--- config.mk ---
export PLATFORM = asap7
export DESIGN_NAME = fifo_wr_arbiter
export DESIGN_NICKNAME = d
export VERILOG_FILES = /design/src/rtl/fifo_wr_arbiter.sv
export SDC_FILE = /design/constraint.sdc
export NUM_CORES = 1
export LEC_CHECK = 0
export ABC_CLOCK_PERIOD_IN_PS = 380
export BUFFER_PORTS_ARGS = -buffer_cell BUFx2_ASAP7_75t_R
export CAP_MARGIN = 15
export CORE_ASPECT_RATIO = 1.1
export CORE_MARGIN = 3
export CORE_UTILIZATION = 35
export CORNER = WC
export CTS_BUF_LIST = BUFx4_ASAP7_75t_R BUFx8_ASAP7_75t_R
export DETAILED_ROUTE_END_ITERATION = 12
export PLACE_DENSITY_LB_ADDON = 0.2
export SLEW_MARGIN = 20
export SYNTH_ARGS = -nofsm -noshare
export SYNTH_HDL_FRONTEND = slang
export SYNTH_SLANG_ARGS = --single-unit
--- constraint.sdc ---
# times in ps, capacitances in fF
create_clock -name clk -period 380 [get_ports clk]
set_input_delay 19 -clock clk [delete_from_list [all_inputs] [get_ports clk]]
set_output_delay 19 -clock clk [all_outputs]
set_load 2 [all_outputs]
--- src/rtl/fifo_wr_arbiter.sv ---
// Round-robin burst arbiter sharing one async-FIFO write port among N_REQ
// valid/ready producers; grants up to BURST_LEN beats and stalls on wfull.
module fifo_wr_arbiter #(
   parameter int N_REQ     = 4,
   parameter int DATA_W    = 8,
   parameter int BURST_LEN = 4
) (
   input  logic                      clk,
   input  logic                      rst_n,
   input  logic [N_REQ-1:0]          req_valid,
   input  logic [N_REQ*DATA_W-1:0]   req_data,
   output logic [N_REQ-1:0]          req_ready,
   input  logic                      wfull,
   output logic                      winc,
   output logic [DATA_W-1:0]         wdata,
   output logic                      grant_valid,
   output logic [$clog2(N_REQ)-1:0]  grant_id
);

   localparam int          ID_W  = $clog2(N_REQ);
   localparam int          CNT_W = $clog2(BURST_LEN + 1);
   localparam int unsigned NR    = N_REQ;

   localparam logic ST_IDLE  = 1'b0;
   localparam logic ST_BURST = 1'b1;

   logic             state;
   logic [CNT_W-1:0] beat_cnt;
   logic [ID_W-1:0]  last_id;
   logic [ID_W-1:0]  sel_id;
   logic             in_burst;
   logic             cur_valid;
   logic             burst_end;

   // Scan starts just past the previous winner so it ends up lowest priority.
   always_comb begin
      logic        found;
      int unsigned idx;
      found  = 1'b0;
      sel_id = '0;
      idx    = 0;
      for (int unsigned k = 1; k <= NR; k++) begin
         idx = (32'(last_id) + k) % NR;
         if (!found && req_valid[idx]) begin
            found  = 1'b1;
            sel_id = idx[ID_W-1:0];
         end
      end
   end

   always_comb begin
      in_burst  = (state == ST_BURST);
      cur_valid = req_valid[grant_id];
      req_ready = '0;
      if (in_burst)
         req_ready[grant_id] = ~wfull;
      winc        = in_burst & cur_valid & ~wfull;
      wdata       = in_burst ? req_data[grant_id*DATA_W +: DATA_W] : '0;
      grant_valid = in_burst;
      burst_end   = ~cur_valid | (winc & (beat_cnt == CNT_W'(BURST_LEN - 1)));
   end

   always_ff @(posedge clk or negedge rst_n) begin
      if (!rst_n) begin
         state    <= ST_IDLE;
         grant_id <= '0;
         beat_cnt <= '0;
         last_id  <= ID_W'(N_REQ - 1);
      end else begin
         case (state)
            ST_IDLE: begin
               if (|req_valid) begin
                  grant_id <= sel_id;
                  beat_cnt <= '0;
                  state    <= ST_BURST;
               end
            end
            default: begin
               if (burst_end) begin
                  state   <= ST_IDLE;
                  last_id <= grant_id;
               end else if (winc) begin
                  beat_cnt <= beat_cnt + 1'b1;
               end
            end
         endcase
      end
   end

endmodule

==> results.txt, run 1 <==
----------------------------------------------------
[Worst setup path]
  Crit path launch ... grant_id[0]$_DFFE_PN0P_
  Max FO, Critical Path ... 20
  Critical Path End ... wdata[1]
  Worst R2R Start ... grant_id[0]$_DFFE_PN0P_
  Minimum setup slack among reg-to-reg paths ... -0.5 ps
  Destination of the worst register-to-register timing path ... beat_cnt[2]$_DFFE_PN0P_
  Nature of the critical path endpoint ... output port
  Worst Reg2Reg Path Length in Cells ... 6
  Kind of critical path ... reg -> out
  Startpoint class of the critical path ... flip-flop
  Crit path arrival time ... between 400 and 500 ps
  Worst EP required ... 361 ps

[Power]
  VDD IR max ... 2220 uV
  Static power due to leakage ... 0.230 uW
  Pwr Density ... 12,600 nW/um2

[Synth]
  Cell type with the largest total area after synthesis ... DFFASRHQNx1_ASAP7_75t_R
  Yosys cell types ... 27
  Syn avg cell area ... 0.107 um2
  Top post-synthesis cells by count ... 21 x AO21x1_ASAP7_75t_R, 18 x AND2x2_ASAP7_75t_R, 14 x OA211x2_ASAP7_75t_R
  Share of synthesized cell area in full adder, half adder and majority cells ... 0%
  Most used flip-flop cell after synthesis ... DFFASRHQNx1_ASAP7_75t_R
  Proportion of register bits with asynchronous set or reset after synthesis ... 100%
  Combinational family with the most area after synthesis ... simple AND/OR/NAND/NOR gates
  Top area cells in the synthesized netlist ... DFFASRHQNx1_ASAP7_75t_R 20%, AO21x1_ASAP7_75t_R 12%, OA211x2_ASAP7_75t_R 11%
  Most frequently used cell type in the post-synthesis netlist ... AO21x1_ASAP7_75t_R
  Fraction of post-synthesis cell area in the top cell type by area ... 20.2%
  Cell area after synthesis ... ~15 um2
  Synthesis-stage register bit count ... 8
  Post-synthesis compound-gate area fraction ... 33.1%
  Parity-gate share of the synthesized area counting xor and xnor cells ... 0%
  Part of the Yosys area used for sequential elements ... 20.2%
  Syn Inst Count ... 140
  Simple-gate share of the synthesized area ... 33.9%
  Count of yosys warnings during synthesis ... 1

[Die]
  Placeable Area ... 40.2 um2
  Die outline area ... between 150 and 200 um2
  Rows ... 24
  Count of boundary I/O pins ... 55
  Effective utilization at floorplan ... a little under two fifths
  Die boundary height ... 12.9 um
  Horiz. Die Dim ... 12.2 um

[Layout]
  Fin nets ... approximately 240
  Area delta synth->final ... 39.4%
  Antenna diode count ... 0
  Share of the core filled with cells ... 52.0%
  Proportion of layout cells with a drive suffix above 1 ... 58.9%
  Number of filler cells placed in the layout ... about 270

[GRT]
  Maximum number of pins on one net before global-route repair ... 21
  Global route overflow ... 0
  First-pass GRT wire length ... 752 um
  Total global routing track utilization ... 3.81%
  Via count of the first global-routing pass ... 1,481

[Placed design]
  Routability Congestion ... 0.497
  Placed wire-length estimate ... 429 um
  PortBufs ... 54

[STA]
  Number of slew-limit violations in the final report ... 0
  Final setup skew ... 2.70 ps
  Final hold violations ... 0
  Final critical-path setup slack ... -42.4 ps
  Actual slew at the worst max-slew pin ... 135 ps
  Total Negative Setup Slacks ... -359 ps
  Highest attainable clock frequency ... 2370 MHz
  RSZ-0062 raised after global routing ... true
  Max-Slew Margin vs Limit ... between 50% and 60%
  Minimum clock period ... approximately 420 ps
  Fin crit share ... 111%
  # setup viols final ... 10

[Clocking]
  Total CTS buffers ... 3
  Root buffer cell ... BUFx4_ASAP7_75t_R
  Buffers from clock root to sink, at most ... 2
  Clock tree from TritonCTS ... built
  Source-to-sink clock delay at the later pin of the worst-skew pair ... 67 ps
  H-Tree Level Count ... 1
  Clock transition at the registers of the reported paths ... roughly 20 ps
  CTS sink count ... 8

[Route]
  Average wire length per cell after detail routing ... 1.98 um
  Final WL ... 494 um
  Count of unresolved DRC violations after routing ... 0
  Number of vias in the routed layout ... approximately 1,500
  Antenna violation net count after detailed routing ... 0
  Number of DRC markers after the initial detailed-route iteration ... 61
  Post-DR vias/cell ... approximately 5.9
  TritonRoute pass-1 iters ... 2

[Worst hold path]
  Worst hold-check path type ... in -> reg

[Status]
  Failing checks ... setup timing
  Run status ... complete, but fails checks

[Job]
  Number of max-capacitance violations reported ... 0

----------------------------------------------------
-- repair_timing --
action | in CTS | in global routing
hold buffers | 3 | 0
setup buffers | 1 | 1
endpoints found under the setup margin | 10 | 16
hold endpoints to repair | 8 | 0
cloned | 0 | 0
gates resized for setup | 1 | 10
-- per-stage QoR --
step | worst slack [ps] | cell area, um2 | std cells | total power, uW | hold WS [ps]
after floorplan | 8.36 | 15.3 | 147 | 207 | -23.8
after global placement | -12.4 | 20.1 | 242 | 236 | 24.4
after detailed placement | -21.1 | 20.1 | 242 | 239 | 24.5
after CTS | -46.5 | 20.7 | 249 | 259 | 1.97
after global routing | -52.1 | 20.9 | 250 | 278 | 4.22
final | -42.4 | 20.9 | 250 | 265 | 2.28
-- critical path: stages (launching register included) --
cell                     delay (ps)
DFFASRHQNx1_ASAP7_75t_R          98
BUFx6f_ASAP7_75t_R               48
AND2x2_ASAP7_75t_R               37
AO21x1_ASAP7_75t_R               33
OR2x2_ASAP7_75t_R                34
OA211x2_ASAP7_75t_R              52
BUFx3_ASAP7_75t_R                33
-- metal layers --
metal	wire [um]	global-route usage (%)	vias up	part of all wire, %
M1	-	-	598	-
M2	137	5.78	755	28
M3	216	6.89	94	44
M4	65	2.63	38	13
M5	75	3.71	0	15
M6	0	0	0	0
M7	0	0	-	0
-- flip-flops by register name (all words and copies together), names as in the netlist --
register	flops
grant_id	2
grant_valid	1
beat_cnt	3
last_id	2
-- final cells by class --
cell class,count,area (um2),share of cell area [%]
Clock buffer,3,0.306,1.46
Inverter,14,0.656,3.13
Multi-Input combinational cell,102,10.1,48.1
Sequential cell,8,3.03,14.5
Timing Repair Buffer,67,5.13,24.5
Tap cell,48,1.40,6.69
Tie cell,8,0.350,1.67
-- power by group --
group          internal, uW  leakage, uW  total, uW  switching [uW]
Clock                  11.0      0.00495       17.7            6.65
Combinational           113        0.206        208            95.2
Sequential             29.8       0.0192       38.6            8.78
-- cell usage in the layout, fill, tap and decap left out, drive strengths merged, types with 4 or more instances in the layout --
master and count:
BUF 70, INV 14, AND3 5, AO21 21
OR3 5, OA211 14, TIEHI 8, DFFASRHQN 8
OR4 6, NAND2 5, OR2 11, NOR2 4
AND2 18
-- worst min path at each step --
| stage | startpoint | slack, ps | endpoint | cells past startpoint |
|---|---|---|---|---|
| after floorplan | rst_n | -24 | last_id[0]$_DFFE_PN1P_ | 0 |
| after global placement | rst_n | 24 | beat_cnt[1]$_DFFE_PN0P_ | 1 |
| after detailed placement | rst_n | 25 | beat_cnt[0]$_DFFE_PN0P_ | 1 |
| after CTS | wfull | 2 | beat_cnt[0]$_DFFE_PN0P_ | 3 |
| after global routing | wfull | 4 | beat_cnt[0]$_DFFE_PN0P_ | 3 |
| final | wfull | 2 | beat_cnt[0]$_DFFE_PN0P_ | 3 |
-- logic make-up (layout without fill, tap and decap cells) --
| family | after synthesis | count (layout) |
|---|---|---|
| other | 1 | 8 |
| buffers and inverters | 29 | 84 |
| and+or+nand+nor | 55 | 55 |
| AOI/OAI and AO/OA | 47 | 47 |
| DFF | 8 | 8 |
Power figures use the tool's default switching activity.
==> run 2: changes to the inputs <==
--- a/config.mk
+++ b/config.mk
@@ -10,11 +10,12 @@
 export CAP_MARGIN = 15
 export CORE_ASPECT_RATIO = 1.1
 export CORE_MARGIN = 3
-export CORE_UTILIZATION = 35
+export CORE_UTILIZATION = 49
 export CORNER = WC
 export CTS_BUF_LIST = BUFx4_ASAP7_75t_R BUFx8_ASAP7_75t_R
 export DETAILED_ROUTE_END_ITERATION = 12
 export PLACE_DENSITY_LB_ADDON = 0.2
+export SKIP_CTS_REPAIR_TIMING = 1
 export SLEW_MARGIN = 20
 export SYNTH_ARGS = -nofsm -noshare
 export SYNTH_HDL_FRONTEND = slang
==> run 2 against run 1 <==
  * The run still ends with setup timing unresolved
  * First-iteration DRC count fell by 59%
  * Critical path depth did not move
  * Clock-buffer cell count did not move
  * Design area rose by 4.7%
  * Global-route usage rose by 0.23 points
  * Sequential share of layout area fell by 0.65 points
  * Worst setup slack got worse by 15 ps
  * Via count fell by 0.13%
  * Clock power fell by 2%
  * Critical endpoint is now wdata[4]
  * Largest cell class unchanged
  * Largest power group unchanged
==> results.txt, run 2 (synthesis gave the netlist of run 1 again) <==
----------------------------------------------------
[STA]
  Highest attainable clock frequency ... 2290 MHz
  # setup viols final ... 14
  Actual slew at the worst max-slew pin ... 100 ps
  RSZ-0062 raised after global routing ... true
  Total Negative Setup Slacks ... -592 ps
  Final hold violations ... 0
  Final critical-path setup slack ... -57.4 ps
  Number of slew-limit violations in the final report ... 0
  Max-Slew Margin vs Limit ... just under 70%
  Fin crit share ... 115%
  Final setup skew ... 1.85 ps
  Minimum clock period ... 437 ps

[Worst setup path]
  Kind of critical path ... reg -> out
  Nature of the critical path endpoint ... output port
  Minimum setup slack among reg-to-reg paths ... -33 ps
  Critical Path Max Stage Delay ... 121 ps
  Worst EP required ... 361 ps
  Crit-path cells ... BUFx6f > AND2x2 > AO21x1 > OR2x2 > OA211x2 > BUFx6f
  Startpoint class of the critical path ... flip-flop
  Max FO, Critical Path ... 8
  Cell with the largest stage delay on the worst path ... DFFASRHQNx1_ASAP7_75t_R
  Cell seen most often among critical-path stages ... BUFx6f_ASAP7_75t_R
  Crit path arrival time ... 418 ps

[Placed design]
  Dpl cell area ... 20.1 um2
  Setup slack after placement ... -10.0 ps
  PortBufs ... 54
  Placed wire-length estimate ... 409 um
  Routability Congestion ... 0.489

[Status]
  Failing checks ... setup timing
  Run status ... complete, but fails checks

[Route]
  Final WL ... 484 um
  Count of unresolved DRC violations after routing ... 0
  Post-DR vias/cell ... 5.98
  Number of vias in the routed layout ... 1,483
  Average wire length per cell after detail routing ... roughly 2.0 um
  Number of DRC markers after the initial detailed-route iteration ... 25
  Antenna violation net count after detailed routing ... 0
  TritonRoute pass-1 iters ... 4

[Power]
  Seq pwr share ... 13.7%
  Share of total power in the clock network ... 5.9%
  Static power due to leakage ... 0.261 uW
  Internal Pwr Total ... 178 uW
  VDD IR max ... 7500 uV
  Switching share of total power ... 39.7%
  Total net switching power ... roughly 120 uW
  Pwr Density ... 13,500 nW/um2
  Relative contribution of combinational cells to total power ... 80.4%

[Clocking]
  CTS sink count ... 8
  Total CTS buffers ... 3
  H-Tree Level Count ... 1
  Source-to-sink clock delay at the later pin of the worst-skew pair ... 65 ps
  Buffers from clock root to sink, at most ... 2
  Root buffer cell ... BUFx4_ASAP7_75t_R
  Clock transition at the registers of the reported paths ... 19 ps
  Clock tree from TritonCTS ... built

[GRT]
  Total global routing track utilization ... under 10%
  Most heavily used metal layer in global routing ... M3
  Global route overflow ... 0
  Via count of the first global-routing pass ... 1,391
  M2 global-route usage ... 6.35%
  GRT M4 Usage ... 2.98%
  M3 usage in global routing ... 6.93%
  Maximum number of pins on one net before global-route repair ... 20
  First-pass GRT wire length ... 670 um

[Layout]
  Top flop regs ... beat_cnt: 3 flops, grant_id: 2 flops, last_id: 2 flops
  Largest register by flop count ... beat_cnt
  Post-route cell area ... 21.9 um2
  Antenna diode count ... 0
  Share of the core filled with cells ... slightly below 80%
  Proportion of layout cells with a drive suffix above 1 ... 60.6%
  Area delta synth->final ... 46.0%
  Number of filler cells placed in the layout ... 156
  Max FFs per register ... 3
  Commonest cells after routing, fill and taps aside ... 58 x BUFx2_ASAP7_75t_R, 21 x AO21x1_ASAP7_75t_R, 17 x AND2x2_ASAP7_75t_R
  Most frequent standard cell in the layout excluding fill and tap cells ... BUFx2_ASAP7_75t_R
  Fin nets ... 249

[Die]
  Horiz. Die Dim ... 11.3 um
  Placeable Area ... 28.3 um2
  Effective utilization at floorplan ... between 50% and 60%
  Rows ... 20
  Die outline area ... 133 um2
  Die boundary height ... between 10 and 15 um
  Count of boundary I/O pins ... 55

[Job]
  Number of max-capacitance violations reported ... 0

[Worst hold path]
  Worst hold-check path type ... in -> reg

----------------------------------------------------
==> run 2: final timing paths <==
check,cells past startpoint,from,to
worst max register to register,6,grant_id[0]$_DFFE_PN0P_,beat_cnt[2]$_DFFE_PN0P_
max in group asynchronous,4,rst_n,last_id[1]$_DFFE_PN1P_
min in group asynchronous,4,rst_n,beat_cnt[1]$_DFFE_PN0P_
worst max-delay path,6,grant_id[0]$_DFFE_PN0P_,wdata[4]
worst min-delay path,3,wfull,beat_cnt[0]$_DFFE_PN0P_
worst min register to register,1,beat_cnt[2]$_DFFE_PN0P_,beat_cnt[2]$_DFFE_PN0P_
==> run 2: layout make-up <==
| cell class | instances | area, um2 | share of cell area [%] |
|---|---|---|---|
| Timing Repair Buffer | 73 | 6.24 | 28.5 |
| Inverter | 14 | 0.656 | 2.99 |
| Tie cell | 8 | 0.350 | 1.60 |
| Clock buffer | 3 | 0.306 | 1.40 |
| Sequential cell | 8 | 3.03 | 13.8 |
| Tap cell | 40 | 1.17 | 5.32 |
| Multi-Input combinational cell | 102 | 10.2 | 46.4 |
==> run 2: stage by stage <==
| stage | power, uW | hold slack, ps | instances |
|---|---|---|---|
| after floorplan | 207 | -23.8 | 147 |
| after global placement | 239 | 22.9 | 237 |
| after detailed placement | 242 | 23.6 | 237 |
| after CTS | 259 | -47.2 | 240 |
| after global routing | 309 | 5.61 | 248 |
| final | 296 | 5.74 | 248 |
==> run 2: critical path, delay by kind of cell (launching register included) <==
| kind | cells | cell delay, ps |
|---|---|---|
| and+or+nand+nor | 2 | 66 |
| buffers and inverters | 2 | 78 |
| AOI/OAI and AO/OA | 2 | 87 |
| DFF | 1 | 121 |
==> run 2: power groups by stage <==
stage	logic (uW)	clock network [uW]	registers (uW)
detailed placement	201	0	41.1
finish	238	17.3	40.6
CTS	201	17.5	40.8
global placement	199	0	40.9
global route	249	18.6	41.4
floorplan	167	0	40.0
==> run 2: metal layers <==
layer	routed length (um)	vias up
M5	75	0
M1	-	610
M3	203	99
M2	137	741
M4	68	33
M7	0	-
M6	0	0
==> run 3: changes to the inputs <==
--- a/config.mk
+++ b/config.mk
@@ -6,15 +6,15 @@
 export NUM_CORES = 1
 export LEC_CHECK = 0
 export ABC_CLOCK_PERIOD_IN_PS = 380
-export BUFFER_PORTS_ARGS = -buffer_cell BUFx2_ASAP7_75t_R
 export CAP_MARGIN = 15
 export CORE_ASPECT_RATIO = 1.1
 export CORE_MARGIN = 3
-export CORE_UTILIZATION = 49
+export CORE_UTILIZATION = 50
 export CORNER = WC
-export CTS_BUF_LIST = BUFx4_ASAP7_75t_R BUFx8_ASAP7_75t_R
 export DETAILED_ROUTE_END_ITERATION = 12
+export DONT_BUFFER_PORTS = 1
 export PLACE_DENSITY_LB_ADDON = 0.2
+export SETUP_SLACK_MARGIN = 30.0
 export SKIP_CTS_REPAIR_TIMING = 1
 export SLEW_MARGIN = 20
 export SYNTH_ARGS = -nofsm -noshare
==> run 3 against run 2 <==
  * The run still ends with setup timing unresolved
  * Critical path depth fell by 1
  * Highest routed layer unchanged
  * Clock power fell by 25%
  * Via count fell by 15%
  * Sequential cell count did not move
==> results.txt, run 3 (synthesis gave the netlist of run 1 again) <==
----------------------------------------------------
[Layout]
  Number of non-filler instances in the completed layout ... 194
  Area delta synth->final ... 13.4%
  Post-route cell area ... 17.0 um2
  Antenna diode count ... 0
  Commonest cells after routing, fill and taps aside ... 21 x AO21x1_ASAP7_75t_R, 20 x BUFx2_ASAP7_75t_R, 17 x AND2x2_ASAP7_75t_R
  Sequential Area ... 3.03 um2
  Combined area of the multi-input logic cells ... 10.1 um2
  Fin nets ... 195
  Most frequent standard cell in the layout excluding fill and tap cells ... AO21x1_ASAP7_75t_R
  Top flop regs ... beat_cnt: 3 flops, grant_id: 2 flops, last_id: 2 flops
  Proportion of layout cells with a drive suffix above 1 ... 46.8%
  Number of filler cells placed in the layout ... about 190
  Share of the core filled with cells ... 60.8%
  Max FFs per register ... 3
  Largest register by flop count ... beat_cnt

[GRT]
  Maximum number of pins on one net before global-route repair ... 21
  Global route overflow ... 0
  First-pass GRT wire length ... 636 um
  Via count of the first global-routing pass ... 1,202
  Total global routing track utilization ... roughly 3.9%

[Route]
  Average wire length per cell after detail routing ... 2.30 um
  Antenna violation net count after detailed routing ... 0
  Final WL ... ~450 um
  Number of DRC markers after the initial detailed-route iteration ... 27
  Number of vias in the routed layout ... 1,264
  Count of unresolved DRC violations after routing ... 0
  TritonRoute pass-1 iters ... 4
  Post-DR vias/cell ... 6.52

[Power]
  Static power due to leakage ... about 0.17 uW
  VDD IR max ... 5130 uV
  Internal Pwr Total ... 126 uW
  Seq pwr share ... 16.8%
  Total net switching power ... 104 uW
  Switching share of total power ... 45.1%
  Pwr Density ... around 14,000 nW/um2
  Share of total power in the clock network ... 5.6%
  Relative contribution of combinational cells to total power ... about 78%

[Die]
  Rows ... 20
  Effective utilization at floorplan ... 53.6%
  Placeable Area ... 28.0 um2
  Horiz. Die Dim ... 11.2 um
  Die outline area ... 132 um2
  Die boundary height ... 11.7 um
  Count of boundary I/O pins ... 55

[STA]
  RSZ-0062 raised after global routing ... true
  Minimum clock period ... 388 ps
  Actual slew at the worst max-slew pin ... roughly 92 ps
  Number of slew-limit violations in the final report ... 0
  Highest attainable clock frequency ... roughly 2600 MHz
  Max-Slew Margin vs Limit ... 71.1%
  Final setup skew ... ~3.8 ps
  Fin crit share ... 102%
  Final critical-path setup slack ... -7.66 ps
  Final hold violations ... 0
  # setup viols final ... 10

[Worst setup path]
  Crit path arrival time ... 369 ps
  Startpoint class of the critical path ... flip-flop
  Crit path launch ... grant_id[0]$_DFFE_PN0P_
  Worst Reg2Reg Path Length in Cells ... 6
  Cell with the largest stage delay on the worst path ... DFFASRHQNx1_ASAP7_75t_R
  Nature of the critical path endpoint ... output port
  Crit-path cells ... BUFx6f > AND2x2 > AO21x1 > OR2x2 > OA211x2
  Critical Path Max Stage Delay ... around 100 ps
  Kind of critical path ... reg -> out
  Max FO, Critical Path ... 20
  Worst R2R Start ... grant_id[0]$_DFFE_PN0P_
  Worst EP required ... 361 ps

[Placed design]
  Dpl cell area ... 16.2 um2
  PortBufs ... 0
  Routability Congestion ... 0.480
  Count of placed standard cells including taps ... around 180
  Placed wire-length estimate ... slightly below 400 um

[Clocking]
  Total CTS buffers ... 3
  Clock tree from TritonCTS ... built
  H-Tree Level Count ... 1
  Root buffer cell ... BUFx2_ASAP7_75t_R
  CTS sink count ... 8
  Clock transition at the registers of the reported paths ... 25 ps
  Buffers from clock root to sink, at most ... 2
  Source-to-sink clock delay at the later pin of the worst-skew pair ... 55 ps

[Status]
  Run status ... complete, but fails checks
  Failing checks ... setup timing

[Worst hold path]
  Worst hold-check path type ... in -> async

[Job]
  Number of max-capacitance violations reported ... 0

----------------------------------------------------
run 3: power groups by stage:
stage | logic (uW) | registers, uW | clock network [uW]
floorplan | 174 | 40.0 | 0
global placement | 172 | 40.2 | 0
detailed placement | 174 | 40.2 | 0
CTS | 174 | 39.9 | 13.2
global route | 189 | 39.6 | 14.0
finish | 179 | 38.8 | 12.9
run 3: layer usage:
layer	up-vias	track usage, %	routed length [um]
M1	502	-	-
M2	634	5.74	124
M3	88	6.32	173
M4	40	3.27	71
M5	0	4.52	77
M6	0	0	0
M7	-	0	0
run 3: cell type report:
cell class,count,area share (%)
clock buffers,3,1.28
well taps,40,6.85
repair buffers,19,8.65
flip-flops and latches,8,17.8
tie cells,8,2.05
inverters,14,3.94
multi-input cells,102,59.4
run 3: path summary, 6_finish.rpt:
kind | endpoint | slack (ps)
min in group clk | beat_cnt[2]$_DFFE_PN0P_ | 8
max reg2reg | beat_cnt[0]$_DFFE_PN0P_ | -2
max in group asynchronous | last_id[1]$_DFFE_PN1P_ | 329
min reg2reg | beat_cnt[2]$_DFFE_PN0P_ | 86
min | grant_valid$_DFF_PN0_ | 6
max | wdata[1] | -8
run 3: worst max-delay path: cells and delay by family (launching register included):
kind	cells	cell delay, ps
AND/OR/NAND/NOR	2	71
AO/OA/AOI/OAI	2	92
flip-flops	1	100
buffers and inverters	1	48
run 3: per-stage QoR:
step	total power (uW)	worst slack (ps)	TNS (ps)	hold WS (ps)
floorplan	214	17.2	0	-23.8
finish	230	-7.66	-50.6	6.27
global placement	212	15.0	0	-22.3
global route	242	-20.6	-179	6.85
CTS	228	-46.9	-329	-86.2
detailed placement	215	7.17	0	-22.3
